[src/rtl/rewind_seq.sv]
// Branch-mispredict rewind sequencer: walks the ROB from the tail back to the
// mispredicted branch, returning Tnew registers to the freelist WAY per cycle.
// Optional build macro REWIND_STATS_EN adds saturating rewind statistics.
module rewind_seq #(
  parameter int WAY       = 2,
  parameter int ROB_SIZE  = 32,
  parameter int ROB_IDX_W = 5,
  parameter int PR_W      = 6
) (
  input  logic                      clock,
  input  logic                      reset,
  input  logic                      flush_valid,
  input  logic [ROB_IDX_W-1:0]      flush_rob_idx,
  input  logic [ROB_IDX_W-1:0]      rob_tail,
  output logic [WAY*ROB_IDX_W-1:0]  rd_idx,
  input  logic [WAY*PR_W-1:0]       rd_T,
  output logic [$clog2(WAY+1)-1:0]  fl_num,
  output logic [WAY*PR_W-1:0]       fl_reg_T,
  output logic                      stall_dispatch,
  output logic                      busy,
  output logic                      rob_tail_set_valid,
  output logic [ROB_IDX_W-1:0]      rob_tail_set,
  output logic                      done
`ifdef REWIND_STATS_EN
  ,
  output logic [15:0]               stat_rewind_count,
  output logic [15:0]               stat_rewind_cycles
`endif
);

  localparam int CNT_W     = $clog2(WAY + 1);
  localparam int WAY_CLAMP = (WAY < ROB_SIZE) ? WAY : ROB_SIZE - 1;
  localparam logic [ROB_IDX_W-1:0] WAY_IDX = ROB_IDX_W'(WAY_CLAMP);

  typedef enum logic [1:0] {IDLE, WALK, DONE} state_t;

  state_t               state_q, state_d;
  logic [ROB_IDX_W-1:0] cur_q, cur_d;
  logic [ROB_IDX_W-1:0] stop_q, stop_d;
  logic [ROB_IDX_W-1:0] rem_q, rem_d;

  logic                 in_walk;
  logic                 in_done;
  logic [ROB_IDX_W-1:0] n;
  logic [ROB_IDX_W-1:0] cur_adv;
  logic [ROB_IDX_W-1:0] new_stop;
  logic [CNT_W-1:0]     fl_cnt;

  always_comb begin
    in_walk  = !reset && (state_q == WALK);
    in_done  = !reset && (state_q == DONE);
    n        = '0;
    if (in_walk) begin
      n = (rem_q < WAY_IDX) ? rem_q : WAY_IDX;
    end
    cur_adv  = cur_q - n;
    new_stop = flush_rob_idx + ROB_IDX_W'(1);

    state_d = state_q;
    cur_d   = cur_q;
    stop_d  = stop_q;
    rem_d   = rem_q;
    case (state_q)
      IDLE: begin
        if (flush_valid) begin
          cur_d   = rob_tail;
          stop_d  = new_stop;
          rem_d   = rob_tail - new_stop;
          state_d = (rem_d != '0) ? WALK : DONE;
        end
      end
      WALK: begin
        cur_d = cur_adv;
        rem_d = rem_q - n;
        // A retarget measures from the position after this cycle's slots.
        if (flush_valid) begin
          stop_d = new_stop;
          rem_d  = cur_adv - new_stop;
        end
        state_d = (rem_d != '0) ? WALK : DONE;
      end
      DONE: begin
        state_d = IDLE;
        if (flush_valid) begin
          stop_d  = new_stop;
          rem_d   = cur_q - new_stop;
          state_d = (rem_d != '0) ? WALK : DONE;
        end
      end
      default: state_d = IDLE;
    endcase
  end

  always_ff @(posedge clock) begin
    if (reset) begin
      state_q <= IDLE;
      cur_q   <= '0;
      stop_q  <= '0;
      rem_q   <= '0;
    end else begin
      state_q <= state_d;
      cur_q   <= cur_d;
      stop_q  <= stop_d;
      rem_q   <= rem_d;
    end
  end

  // Slot 0 is the oldest entry of this cycle's group, slot n-1 the youngest.
  genvar gi;
  generate
    for (gi = 0; gi < WAY; gi++) begin : g_slot
      logic slot_used;
      assign slot_used = in_walk && (ROB_IDX_W'(gi) < n);
      assign rd_idx[gi*ROB_IDX_W +: ROB_IDX_W] =
        slot_used ? (cur_adv + ROB_IDX_W'(gi)) : '0;
      assign fl_reg_T[gi*PR_W +: PR_W] =
        slot_used ? rd_T[gi*PR_W +: PR_W] : '0;
    end
  endgenerate

  always_comb begin
    fl_cnt = '0;
    for (int i = 0; i < WAY; i++) begin
      if (fl_reg_T[i*PR_W +: PR_W] != '0) begin
        fl_cnt = fl_cnt + CNT_W'(1);
      end
    end
  end

  assign fl_num             = fl_cnt;
  assign busy               = !reset && (state_q != IDLE);
  assign stall_dispatch     = flush_valid | busy;
  assign rob_tail_set_valid = in_done;
  assign rob_tail_set       = in_done ? stop_q : '0;
  assign done               = in_done;

`ifdef REWIND_STATS_EN
  logic [15:0] stat_count_q, stat_count_d;
  logic [15:0] stat_cycles_q, stat_cycles_d;

  always_comb begin
    stat_count_d  = stat_count_q;
    stat_cycles_d = stat_cycles_q;
    if (in_done && (stat_count_q != 16'hFFFF)) begin
      stat_count_d = stat_count_q + 16'd1;
    end
    if (in_walk && (stat_cycles_q != 16'hFFFF)) begin
      stat_cycles_d = stat_cycles_q + 16'd1;
    end
  end

  always_ff @(posedge clock) begin
    if (reset) begin
      stat_count_q  <= '0;
      stat_cycles_q <= '0;
    end else begin
      stat_count_q  <= stat_count_d;
      stat_cycles_q <= stat_cycles_d;
    end
  end

  assign stat_rewind_count  = stat_count_q;
  assign stat_rewind_cycles = stat_cycles_q;
`endif

endmodule

[config.mk]
export PLATFORM = ihp-sg13g2
export DESIGN_NAME = rewind_seq
export DESIGN_NICKNAME = d
export VERILOG_FILES = /design/src/rtl/rewind_seq.sv
export SDC_FILE = /design/constraint.sdc
export NUM_CORES = 1
export LEC_CHECK = 0
export BUFFER_PORTS_ARGS = -buffer_cell sg13g2_buf_1
export CAP_MARGIN = 10
export CORE_MARGIN = 20
export CORE_UTILIZATION = 57
export DETAILED_ROUTE_END_ITERATION = 8
export PLACE_DENSITY = 0.9
export SLEW_MARGIN = 20
export SYNTH_ARGS = -nofsm -noshare
export SYNTH_HDL_FRONTEND = slang
export SYNTH_SLANG_ARGS = --single-unit
[constraint.sdc]
create_clock -name clock -period 2.4 [get_ports clock]
set_input_delay 0.48 -clock clock [delete_from_list [all_inputs] [get_ports clock]]
set_output_delay 0.48 -clock clock [all_outputs]
set_load 0.1 [all_outputs]
==> reports/metrics.csv, run 1 <==
stage,metric,value,unit
synthesis,cell taking the most area after synthesis,dfrbpq_1,
cts,clock latency on the worst-skew pair,0.19,ns
floorplanning,Tapcell Cnt,0,
floorplanning,Initial Utilization,0.6078,
route,residual DRC count,0,
floorplanning,I/O pins,58,
timing,Setup TNS,0,ns
route,WL/cell,23.60,µm
finish,antenna fix cells,0,
timing,skew final,0.008145,ns
timing,transition time of the tightest slew-check pin,0.4301,ns
synthesis,mapped cell area,0.004030,mm²
synthesis,prevailing post-synth register cell,dfrbpq_1,
worst_setup_path,Startpoint Class,register,
timing,Finish-stage setup viols,0,
route,via/cell ratio,6.098,
timing,Tmin final,2.250,ns
global_route,total track usage,0.09086,
cts,Hold Buf Count CTS,0,
timing,max-fanout violation count,0,
route,Metal3 Wirelength,4290,µm
synthesis,synth unique cells,34,
global_route,largest net degree at the start of global routing,9,
cts,# clock sinks,17,
route,Metal4 wire length,632,µm
global_route,number of global-route vias before repair,2560,
global_route,grt total ovfl,0,
worst_setup_path,Crit Path Max Fanout,7,
cts,Clock transition at path regs,0.05,ns
synthesis,post-synthesis area per instance,11.75,µm²
power,maximum vdd drop,3152,µV
floorplanning,DIE AREA,0.01540,mm²
global_route,initial antenna violation count,0,
timing,Final Hold Slack,0.3095,ns
cts,H-tree depth,2,
route,Post-DRT Antenna Nets,0,
synthesis,post-synth top area share,0.2067,
finish,share of post-route cells with drive strength above 1,0.1341,
timing,fin. max-slew vios,0,
worst_setup_path,critical path data arrival time,1.77,ns
floorplanning,row cnt,21,
global_route,first-pass GRT wire length,16230,µm
timing,Slew headroom,0.8285,
synthesis,Synth area leaders,"dfrbpq_1, xnor2_1, nor2_1, o21ai_1, and2_1",
route,vias post-DR,2683,
synthesis,cells after synthesis,343,
cts,CTS tree,built,
place,Final Wtd Congestion,0.5461,
floorplanning,Core Area,0.006630,mm²
route,initial drt markers,293,
synthesis,"Seq/Total Area, Yosys",0.2067,
place,input/output buffers,57,
timing,Tcrit/Tclk final,0.9375,
power,power per cell area,296.7,mW/mm²
cts,Num CTS Buffers,5,
floorplanning,Chip Width,124.1,µm
synthesis,synthesized flop and latch total,17,
synthesis,Synth top cells by count,"nor2_1, o21ai_1, and2_1, xnor2_1, nand2_1",
route,Pre-antenna DRT Iters,4,
hold_path,Hold Crit Class,reg -> reg,
worst_setup_path,critical path required time,1.92,ns
finish,P&R area growth vs syn,23.82,%
floorplanning,Die Y,124.1,µm
finish,layout net count,464,
cts,clock buffer depth,2,
worst_setup_path,WS Path Type,reg -> out,
worst_setup_path,Worst Setup End Kind,primary output,
cts,Root Buffer,buf_4,
timing,Fmax,444.5,MHz
timing,RSZ-0062 raised after global routing,false,
synthesis,top-count cell post-synth,nor2_1,
status,status,completed,
power,P_leak,130.5,nW
route,Metal2 WL,5456,µm
place,HPWL Detailed,8728,µm
synthesis,synth warn,1,
route,Total Routed Length,10380,µm
job,Max Cap Viol,0,
timing,final hold vios,0,
[metal layers]
layer,part of all wire,global-route usage,vias to the layer above
Metal1,-,-,1372
Metal2,0.53,0.2526,1161
Metal3,0.41,0.1270,148
Metal4,0.061,0,2
Metal5,0.00019,0,-
[cell usage in the layout (no fill, tap or decap), types with 2 or more instances in the layout]
cell type	Yosys	routed
buf_1	13	62
nor2_1	49	47
o21ai_1	33	33
xnor2_1	27	27
nand2_1	23	23
inv_1	19	21
a21oi_1	20	20
tiehi	1	17
dfrbpq_1	17	16
and2_1	27	14
a221oi_1	14	14
and2_2	0	13
nand3_1	13	13
buf_4	1	13
buf_2	2	13
nor3_1	13	11
nor2b_1	11	10
nand2b_1	9	9
xor2_1	8	8
mux2_1	7	7
buf_8	0	6
a22oi_1	5	5
a21o_1	5	5
or2_1	4	4
nor2_2	1	3
or4_1	3	3
nor3_2	1	3
nor4_1	3	3
nand4_1	3	3
or3_1	3	3
nor4_2	2	2
and3_1	2	2
[final timing paths]
check | start | slack (ns) | to | depth (start not counted)
max | rem_q[1]$_SDFFE_PP0P_ | 0.15 | rd_idx[8] | 10
min | stop_q[0]$_SDFFE_PP0P_ | 0.31 | stop_q[0]$_SDFFE_PP0P_ | 2
max reg2reg | rem_q[1]$_SDFFE_PP0P_ | 0.34 | state_q[1]$_SDFFE_PP0P_ | 12
min reg2reg | stop_q[0]$_SDFFE_PP0P_ | 0.31 | stop_q[0]$_SDFFE_PP0P_ | 2
[layout make-up]
cell class,count,area (µm²)
Clock inverter,3,16.33
Multi-Input combinational cell,290,3008
Inverter,19,108.9
Fill cell,336,1640
Tie cell,17,123.4
Sequential cell,17,834.6
Timing Repair Buffer,89,825.6
Clock buffer,5,72.58
[worst max-delay path, stage by stage, from the launching register on]
cell and delay [ns]:
dfrbpq_1 0.25, nor4_2 0.15, buf_2 0.14, buf_1 0.10
nand4_1 0.17, nor2_2 0.09, or3_1 0.15, mux2_1 0.19
xnor2_1 0.09, nor2_1 0.10, buf_8 0.14
[stage by stage]
stage / power [mW] / utilization / setup slack [ns] / instances / area, µm²
after floorplan: 1.085 / - / -0.02061 / 359 / 4248
after global placement: 1.271 / 0.7345 / 0.2569 / 428 / 4870
after detailed placement: 1.294 / 0.7345 / 0.2409 / 428 / 4870
after CTS: 1.457 / 0.7479 / 0.09997 / 436 / 4959
after global routing: 1.556 / 0.7526 / 0.003474 / 440 / 4990
final: 1.480 / 0.7526 / 0.1501 / 440 / 4990
[kinds of logic after synthesis]
group | count (synthesis) | share of synthesized area
and+or+nand+nor | 170 | 0.3742
AOI/OAI and AO/OA | 78 | 0.2026
xor gates and xnor gates | 35 | 0.1261
buffers and inverters | 35 | 0.05718
DFF | 17 | 0.2067
muxes | 7 | 0.03152
other | 1 | 0.001801
[power by group]
group	internal (mW)	switching (mW)
clock	0.0804	0.0787
combinational	0.295	0.538
sequential	0.446	0.0419
total	0.821	0.659
[what timing repair did]
action	CTS	global route
setup buffers	0	4
endpoints found under the hold margin	0	0
setup endpoints to repair	0	5
resized for setup	0	0
[flip-flops by register name, indices dropped and copies added (netlist names)]
name and count:
cur_q 5, rem_q 5, stop_q 5, state_q 2
No activity file was read; power rests on OpenSTA's default activity.
==> run 2: changes to the inputs <==
Settings changed: CTS_CLUSTER_DIAMETER set to 120, RECOVER_POWER set to 25.
==> reports/metrics.csv, run 2 (synthesis gave the netlist of run 1 again) <==
stage,metric,value,unit,change
status,status,completed,,
power,sequential share of power,0.330,,about the same
global_route,grt total ovfl,0,,unchanged
floorplanning,Tapcell Cnt,0,,unchanged
timing,Slew headroom,0.8285,,unchanged
power,P_leak,130.5,nW,about the same
route,Post-DRT Antenna Nets,0,,unchanged
route,vias post-DR,2697,,+0.52%
floorplanning,Chip Width,124.1,µm,unchanged
timing,Tcrit/Tclk final,0.9335,,-0.004015
power,maximum vdd drop,3152,µV,about the same
hold_path,hold worst-path end,stop_q[0]$_SDFFE_PP0P_,,
worst_setup_path,Startpoint Class,register,,
hold_path,Hold Crit Class,reg -> reg,,
floorplanning,Core Area,0.006630,mm²,unchanged
route,Pre-antenna DRT Iters,5,,+1
hold_path,hold_sp,stop_q[0]$_SDFFE_PP0P_,,
cts,H-tree depth,2,,unchanged
power,Switching Power,0.6570,mW,-0.26%
finish,"commonest non-fill, non-tap cell in the layout",buf_1,,
power,Int Pwr,0.8211,mW,about the same
worst_setup_path,r2r setup slk,0.35,ns,about the same
finish,share of post-route cells with drive strength above 1,0.1318,,-0.002273
finish,fin cells,440,,unchanged
global_route,initial antenna violation count,0,,unchanged
place,HPWL Detailed,8728,µm,unchanged
floorplanning,DIE AREA,0.01540,mm²,unchanged
timing,Tmin final,2.240,ns,-0.009636 ns
hold_path,hold path depth,2,,unchanged
global_route,number of global-route vias before repair,2560,,unchanged
floorplanning,Die Y,124.1,µm,unchanged
route,initial drt markers,254,,-13%
cts,clock buffer depth,2,,unchanged
worst_setup_path,r2r worst-path depth,12,,unchanged
cts,Root Buffer,buf_4,,
route,via/cell ratio,6.130,,+0.52%
floorplanning,row cnt,21,,unchanged
finish,biggest regs,"cur_q: 5 flops, rem_q: 5 flops, stop_q: 5 flops",,
power,clock power share,0.108,,about the same
timing,Fmax,446.4,MHz,+0.43%
place,Placed Instances,428,,unchanged
floorplanning,Initial Utilization,0.6078,,unchanged
timing,final hold vios,0,,unchanged
timing,Finish-stage setup viols,0,,unchanged
worst_setup_path,critical path required time,1.92,ns,about the same
global_route,total track usage,0.09086,,unchanged
finish,antenna fix cells,0,,unchanged
global_route,first-pass GRT wire length,16230,µm,unchanged
power,Comb pwr share,0.562,,about the same
worst_setup_path,WS Path Type,reg -> out,,
worst_setup_path,Worst Setup End Kind,primary output,,
cts,Num CTS Buffers,5,,unchanged
place,Final Wtd Congestion,0.5461,,unchanged
power,power per cell area,296.5,mW/mm²,about the same
global_route,largest net degree at the start of global routing,9,,unchanged
cts,Clock transition at path regs,0.05,ns,about the same
cts,CTS tree,built,,
route,Total Routed Length,10370,µm,-0.14%
timing,fin. max-slew vios,0,,unchanged
power,total power,1.478,mW,-0.14%
worst_setup_path,critical path data arrival time,1.76,ns,about the same
route,WL/cell,23.56,µm,-0.14%
finish,layout net count,464,,unchanged
place,input/output buffers,57,,unchanged
route,residual DRC count,0,,unchanged
timing,skew final,0.007335,ns,-0.0008098 ns
finish,most frequent cells in the layout,"buf_1, nor2_1, o21ai_1",,
job,Max Cap Viol,0,,unchanged
cts,clock latency on the worst-skew pair,0.19,ns,about the same
worst_setup_path,Crit Path Max Fanout,7,,unchanged
worst_setup_path,Worst R2R End,state_q[1]$_SDFFE_PP0P_,,
timing,transition time of the tightest slew-check pin,0.4301,ns,+0.0000007153 ns
timing,RSZ-0062 raised after global routing,false,,
cts,Resized Gates After CTS,0,,unchanged
cts,# clock sinks,17,,unchanged
floorplanning,I/O pins,58,,unchanged
timing,Final Hold Slack,0.3096,ns,+0.00005500 ns
worst_setup_path,FF-to-FF Start,rem_q[1]$_SDFFE_PP0P_,,
finish,P&R area growth vs syn,23.73,%,about the same
power,Switching Fraction,0.4444,,-0.0005426
timing,max-fanout violation count,0,,unchanged
## run 2: cell types whose count changed in the layout (fill, tap and decap cells not counted)
cell / before / now
nor2_2: 3 / 2
nor2_1: 47 / 48
## run 2: through the flow
stage	utilization	cell area (µm²)	TNS, ns	setup slack (ns)
global placement	0.7345	4870	0	0.2569
floorplan	-	4248	-0.02061	-0.02061
detailed placement	0.7345	4870	0	0.2409
CTS	0.7479	4959	0	0.09997
global route	0.7521	4986	0	0.003475
finish	0.7521	4986	0	0.1597
## run 2: critical path, cell delays in order, from the launching register on
cell	delay, ns
dfrbpq_1	0.25
nor4_2	0.15
buf_2	0.14
buf_1	0.10
nand4_1	0.17
nor2_2	0.09
or3_1	0.15
mux2_1	0.19
xnor2_1	0.09
nor2_1	0.10
buf_8	0.14
## run 2: how the worst max path moves through the flow
stage,start,to,slack [ns],cells past startpoint
5_1_grt,state_q[1]$_SDFFE_PP0P_,rd_idx[9],0.003,8
2_1_floorplan,reset,fl_num[0],-0.02,7
6_report,rem_q[1]$_SDFFE_PP0P_,rd_idx[8],0.16,10
3_5_place_dp,reset,state_q[1]$_SDFFE_PP0P_,0.24,9
3_3_place_gp,reset,rd_idx[9],0.26,8
4_1_cts,rem_q[1]$_SDFFE_PP0P_,fl_num[0],0.1,8
## run 2: repair_timing
| action | in CTS | in global routing |
|---|---|---|
| setup endpoints to repair | 0 | 5 |
| hold buffers | 0 | 0 |
| setup buffers | 0 | 4 |
## run 2: area by class of cell
type,count,area [µm²]
inverter,19,108.9
sequential,17,834.6
timing repair buffer,89,825.6
tie,17,123.4
fill,337,1644
clock inverter,3,16.33
multi-input combinational,290,3005
clock buffer,5,72.58
## run 2: layer usage
| metal | track usage | wire (µm) | up-vias |
|---|---|---|---|
| Metal1 | - | - | 1373 |
| Metal2 | 0.2526 | 5358 | 1154 |
| Metal3 | 0.1270 | 4233 | 165 |
| Metal4 | 0 | 733 | 5 |
| Metal5 | 0 | 41 | - |
## run 2: power by group through the flow
stage	clock network, mW	logic, mW	registers (mW)
detailed placement	0	0.802	0.492
floorplan	0	0.611	0.474
CTS	0.164	0.805	0.487
global route	0.175	0.886	0.493
global placement	0	0.781	0.489
finish	0.159	0.831	0.488
==> run 3: changes to the inputs <==
Settings changed: CELL_PAD_IN_SITES_DETAIL_PLACEMENT set to 1, CELL_PAD_IN_SITES_GLOBAL_PLACEMENT set to 2, CORE_UTILIZATION 57 to 33, PLACE_DENSITY 0.9 to 0.89.
==> reports/metrics.csv, run 3 (synthesis gave the netlist of run 1 again) <==
stage,metric,value,unit,change
status,status,completed,,
place,input/output buffers,57,,unchanged
timing,Final Hold Slack,0.3095,ns,-0.0001470 ns
finish,biggest regs,"cur_q: 5 flops, rem_q: 5 flops, stop_q: 5 flops",,
place,HPWL Detailed,10390,µm,+19%
route,vias post-DR,2676,,-0.78%
worst_setup_path,worst-path cell chain,"nor4_2, buf_2, nand4_1, nor2_2, or3_1, mux2_1, xnor2_1, nor2_1, buf_8",,
global_route,first-pass GRT wire length,19090,µm,+18%
timing,Slew headroom,0.8309,,+0.002429
floorplanning,I/O pins,58,,unchanged
finish,share of post-route cells with drive strength above 1,0.1474,,+0.01557
route,Pre-antenna DRT Iters,4,,-1
global_route,total track usage,0.07485,,-0.01601
floorplanning,Core Area,0.01163,mm²,+75%
cts,Root Buffer,buf_4,,
timing,fin. max-slew vios,0,,unchanged
worst_setup_path,Worst Setup End Kind,primary output,,
worst_setup_path,slowest cell delay on critical path,0.23,ns,-0.02 ns
route,Total Routed Length,12400,µm,+20%
floorplanning,DIE AREA,0.02265,mm²,+47%
floorplanning,Tapcell Cnt,0,,unchanged
floorplanning,Initial Utilization,0.3464,,-0.2614
place,placed cell area,0.004921,mm²,+1.0%
finish,design area,0.005031,mm²,+0.91%
cts,clock buffer depth,2,,unchanged
place,Final Wtd Congestion,0.5102,,-6.6%
timing,transition time of the tightest slew-check pin,0.4240,ns,-0.006090 ns
route,initial drt markers,186,,-27%
cts,H-tree depth,2,,unchanged
cts,CTS tree,built,,
timing,Finish-stage setup viols,0,,unchanged
job,Max Cap Viol,0,,unchanged
cts,# clock sinks,17,,unchanged
timing,max-fanout violation count,0,,unchanged
place,Place WS,0.2143,ns,-0.02665 ns
timing,Tcrit/Tclk final,0.9464,,+0.01290
worst_setup_path,"delay-heaviest family, CP",simple AND/OR/NAND/NOR gates,,
global_route,number of global-route vias before repair,2829,,+11%
timing,Setup TNS,0,ns,unchanged
timing,final hold vios,0,,unchanged
cts,Num CTS Buffers,5,,unchanged
worst_setup_path,critical path data arrival time,1.79,ns,+0.03 ns
floorplanning,Die Y,150.5,µm,+21%
cts,clock latency on the worst-skew pair,0.19,ns,about the same
timing,setup slack after layout,0.1288,ns,-0.03096 ns
worst_setup_path,"Slowest-stage cell, CP",dfrbpq_1,,
finish,"commonest non-fill, non-tap cell in the layout",buf_1,,
worst_setup_path,WS Path Type,reg -> out,,
route,via/cell ratio,6.068,,-1.0%
timing,skew final,0.005578,ns,-0.001757 ns
power,power per cell area,298.9,mW/mm²,+0.81%
cts,Hold Buf Count CTS,0,,unchanged
timing,Fmax,440.3,MHz,-1.4%
worst_setup_path,Crit Path Max Fanout,6,,-1
floorplanning,row cnt,28,,+33%
worst_setup_path,Startpoint Class,register,,
finish,most frequent cells in the layout,"buf_1, nor2_1, o21ai_1",,
timing,RSZ-0062 raised after global routing,false,,
timing,Tmin final,2.271,ns,+0.03096 ns
power,P_leak,387.7,nW,+200%
worst_setup_path,CP bufs+invs,2,,-1
route,Post-DRT Antenna Nets,0,,unchanged
floorplanning,Chip Width,150.5,µm,+21%
finish,layout net count,465,,+0.22%
route,residual DRC count,0,,unchanged
route,WL/cell,28.11,µm,+19%
global_route,grt total ovfl,0,,unchanged
global_route,largest net degree at the start of global routing,9,,unchanged
worst_setup_path,critical path required time,1.92,ns,about the same
finish,P&R area growth vs syn,24.85,%,
global_route,initial antenna violation count,0,,unchanged
cts,Clock transition at path regs,0.05,ns,about the same
hold_path,Hold Crit Class,reg -> reg,,
finish,antenna fix cells,0,,unchanged
power,maximum vdd drop,5632,µV,+79%
power,total power,1.504,mW,+1.7%
run 3: power by group:
| part | switching (mW) | internal (mW) | total, mW |
|---|---|---|---|
| clock network | 0.0843 | 0.0806 | 0.165 |
| registers | 0.0442 | 0.446 | 0.490 |
| logic | 0.550 | 0.299 | 0.849 |
run 3: path summary, 6_finish.rpt:
path	slack, ns	to	start	depth (start not counted)
max reg2reg	0.36	state_q[1]$_SDFFE_PP0P_	rem_q[3]$_SDFFE_PP0P_	11
min	0.31	stop_q[1]$_SDFFE_PP0P_	stop_q[1]$_SDFFE_PP0P_	2
max	0.13	rd_idx[8]	rem_q[3]$_SDFFE_PP0P_	9
min reg2reg	0.31	stop_q[1]$_SDFFE_PP0P_	stop_q[1]$_SDFFE_PP0P_	2
run 3: metrics by stage:
step,utilization,instances
after global routing,0.4325,441
after floorplan,-,359
after global placement,0.4230,430
final,0.4325,441
after CTS,0.4306,438
after detailed placement,0.4230,430
run 3: cell type report:
| type | instances | area (µm²) |
|---|---|---|
| fill | 917 | 6603 |
| multi-input combinational | 290 | 3008 |
| timing repair buffer | 90 | 867.3 |
| sequential | 17 | 834.6 |
| tie | 17 | 123.4 |
| inverter | 19 | 108.9 |
| clock buffer | 5 | 72.58 |
| clock inverter | 3 | 16.33 |
run 3: metal layers:
metal,routed length (µm),track usage,vias to the layer above
Metal5,0,0,-
Metal4,363,0,0
Metal3,5535,0.1173,66
Metal2,6497,0.1906,1231
Metal1,-,-,1379
run 3: tightest hold or removal path: cells and delay by family (launching register included):
family	cells	cell delay [ns]
compound gates	1	0.07
flops	1	0.18
simple gates	1	0.03
run 3: what timing repair did:
item,4_1_cts,5_1_grt
setup buffers,0,3
endpoints found under the setup margin,0,4
gates resized for setup,0,0
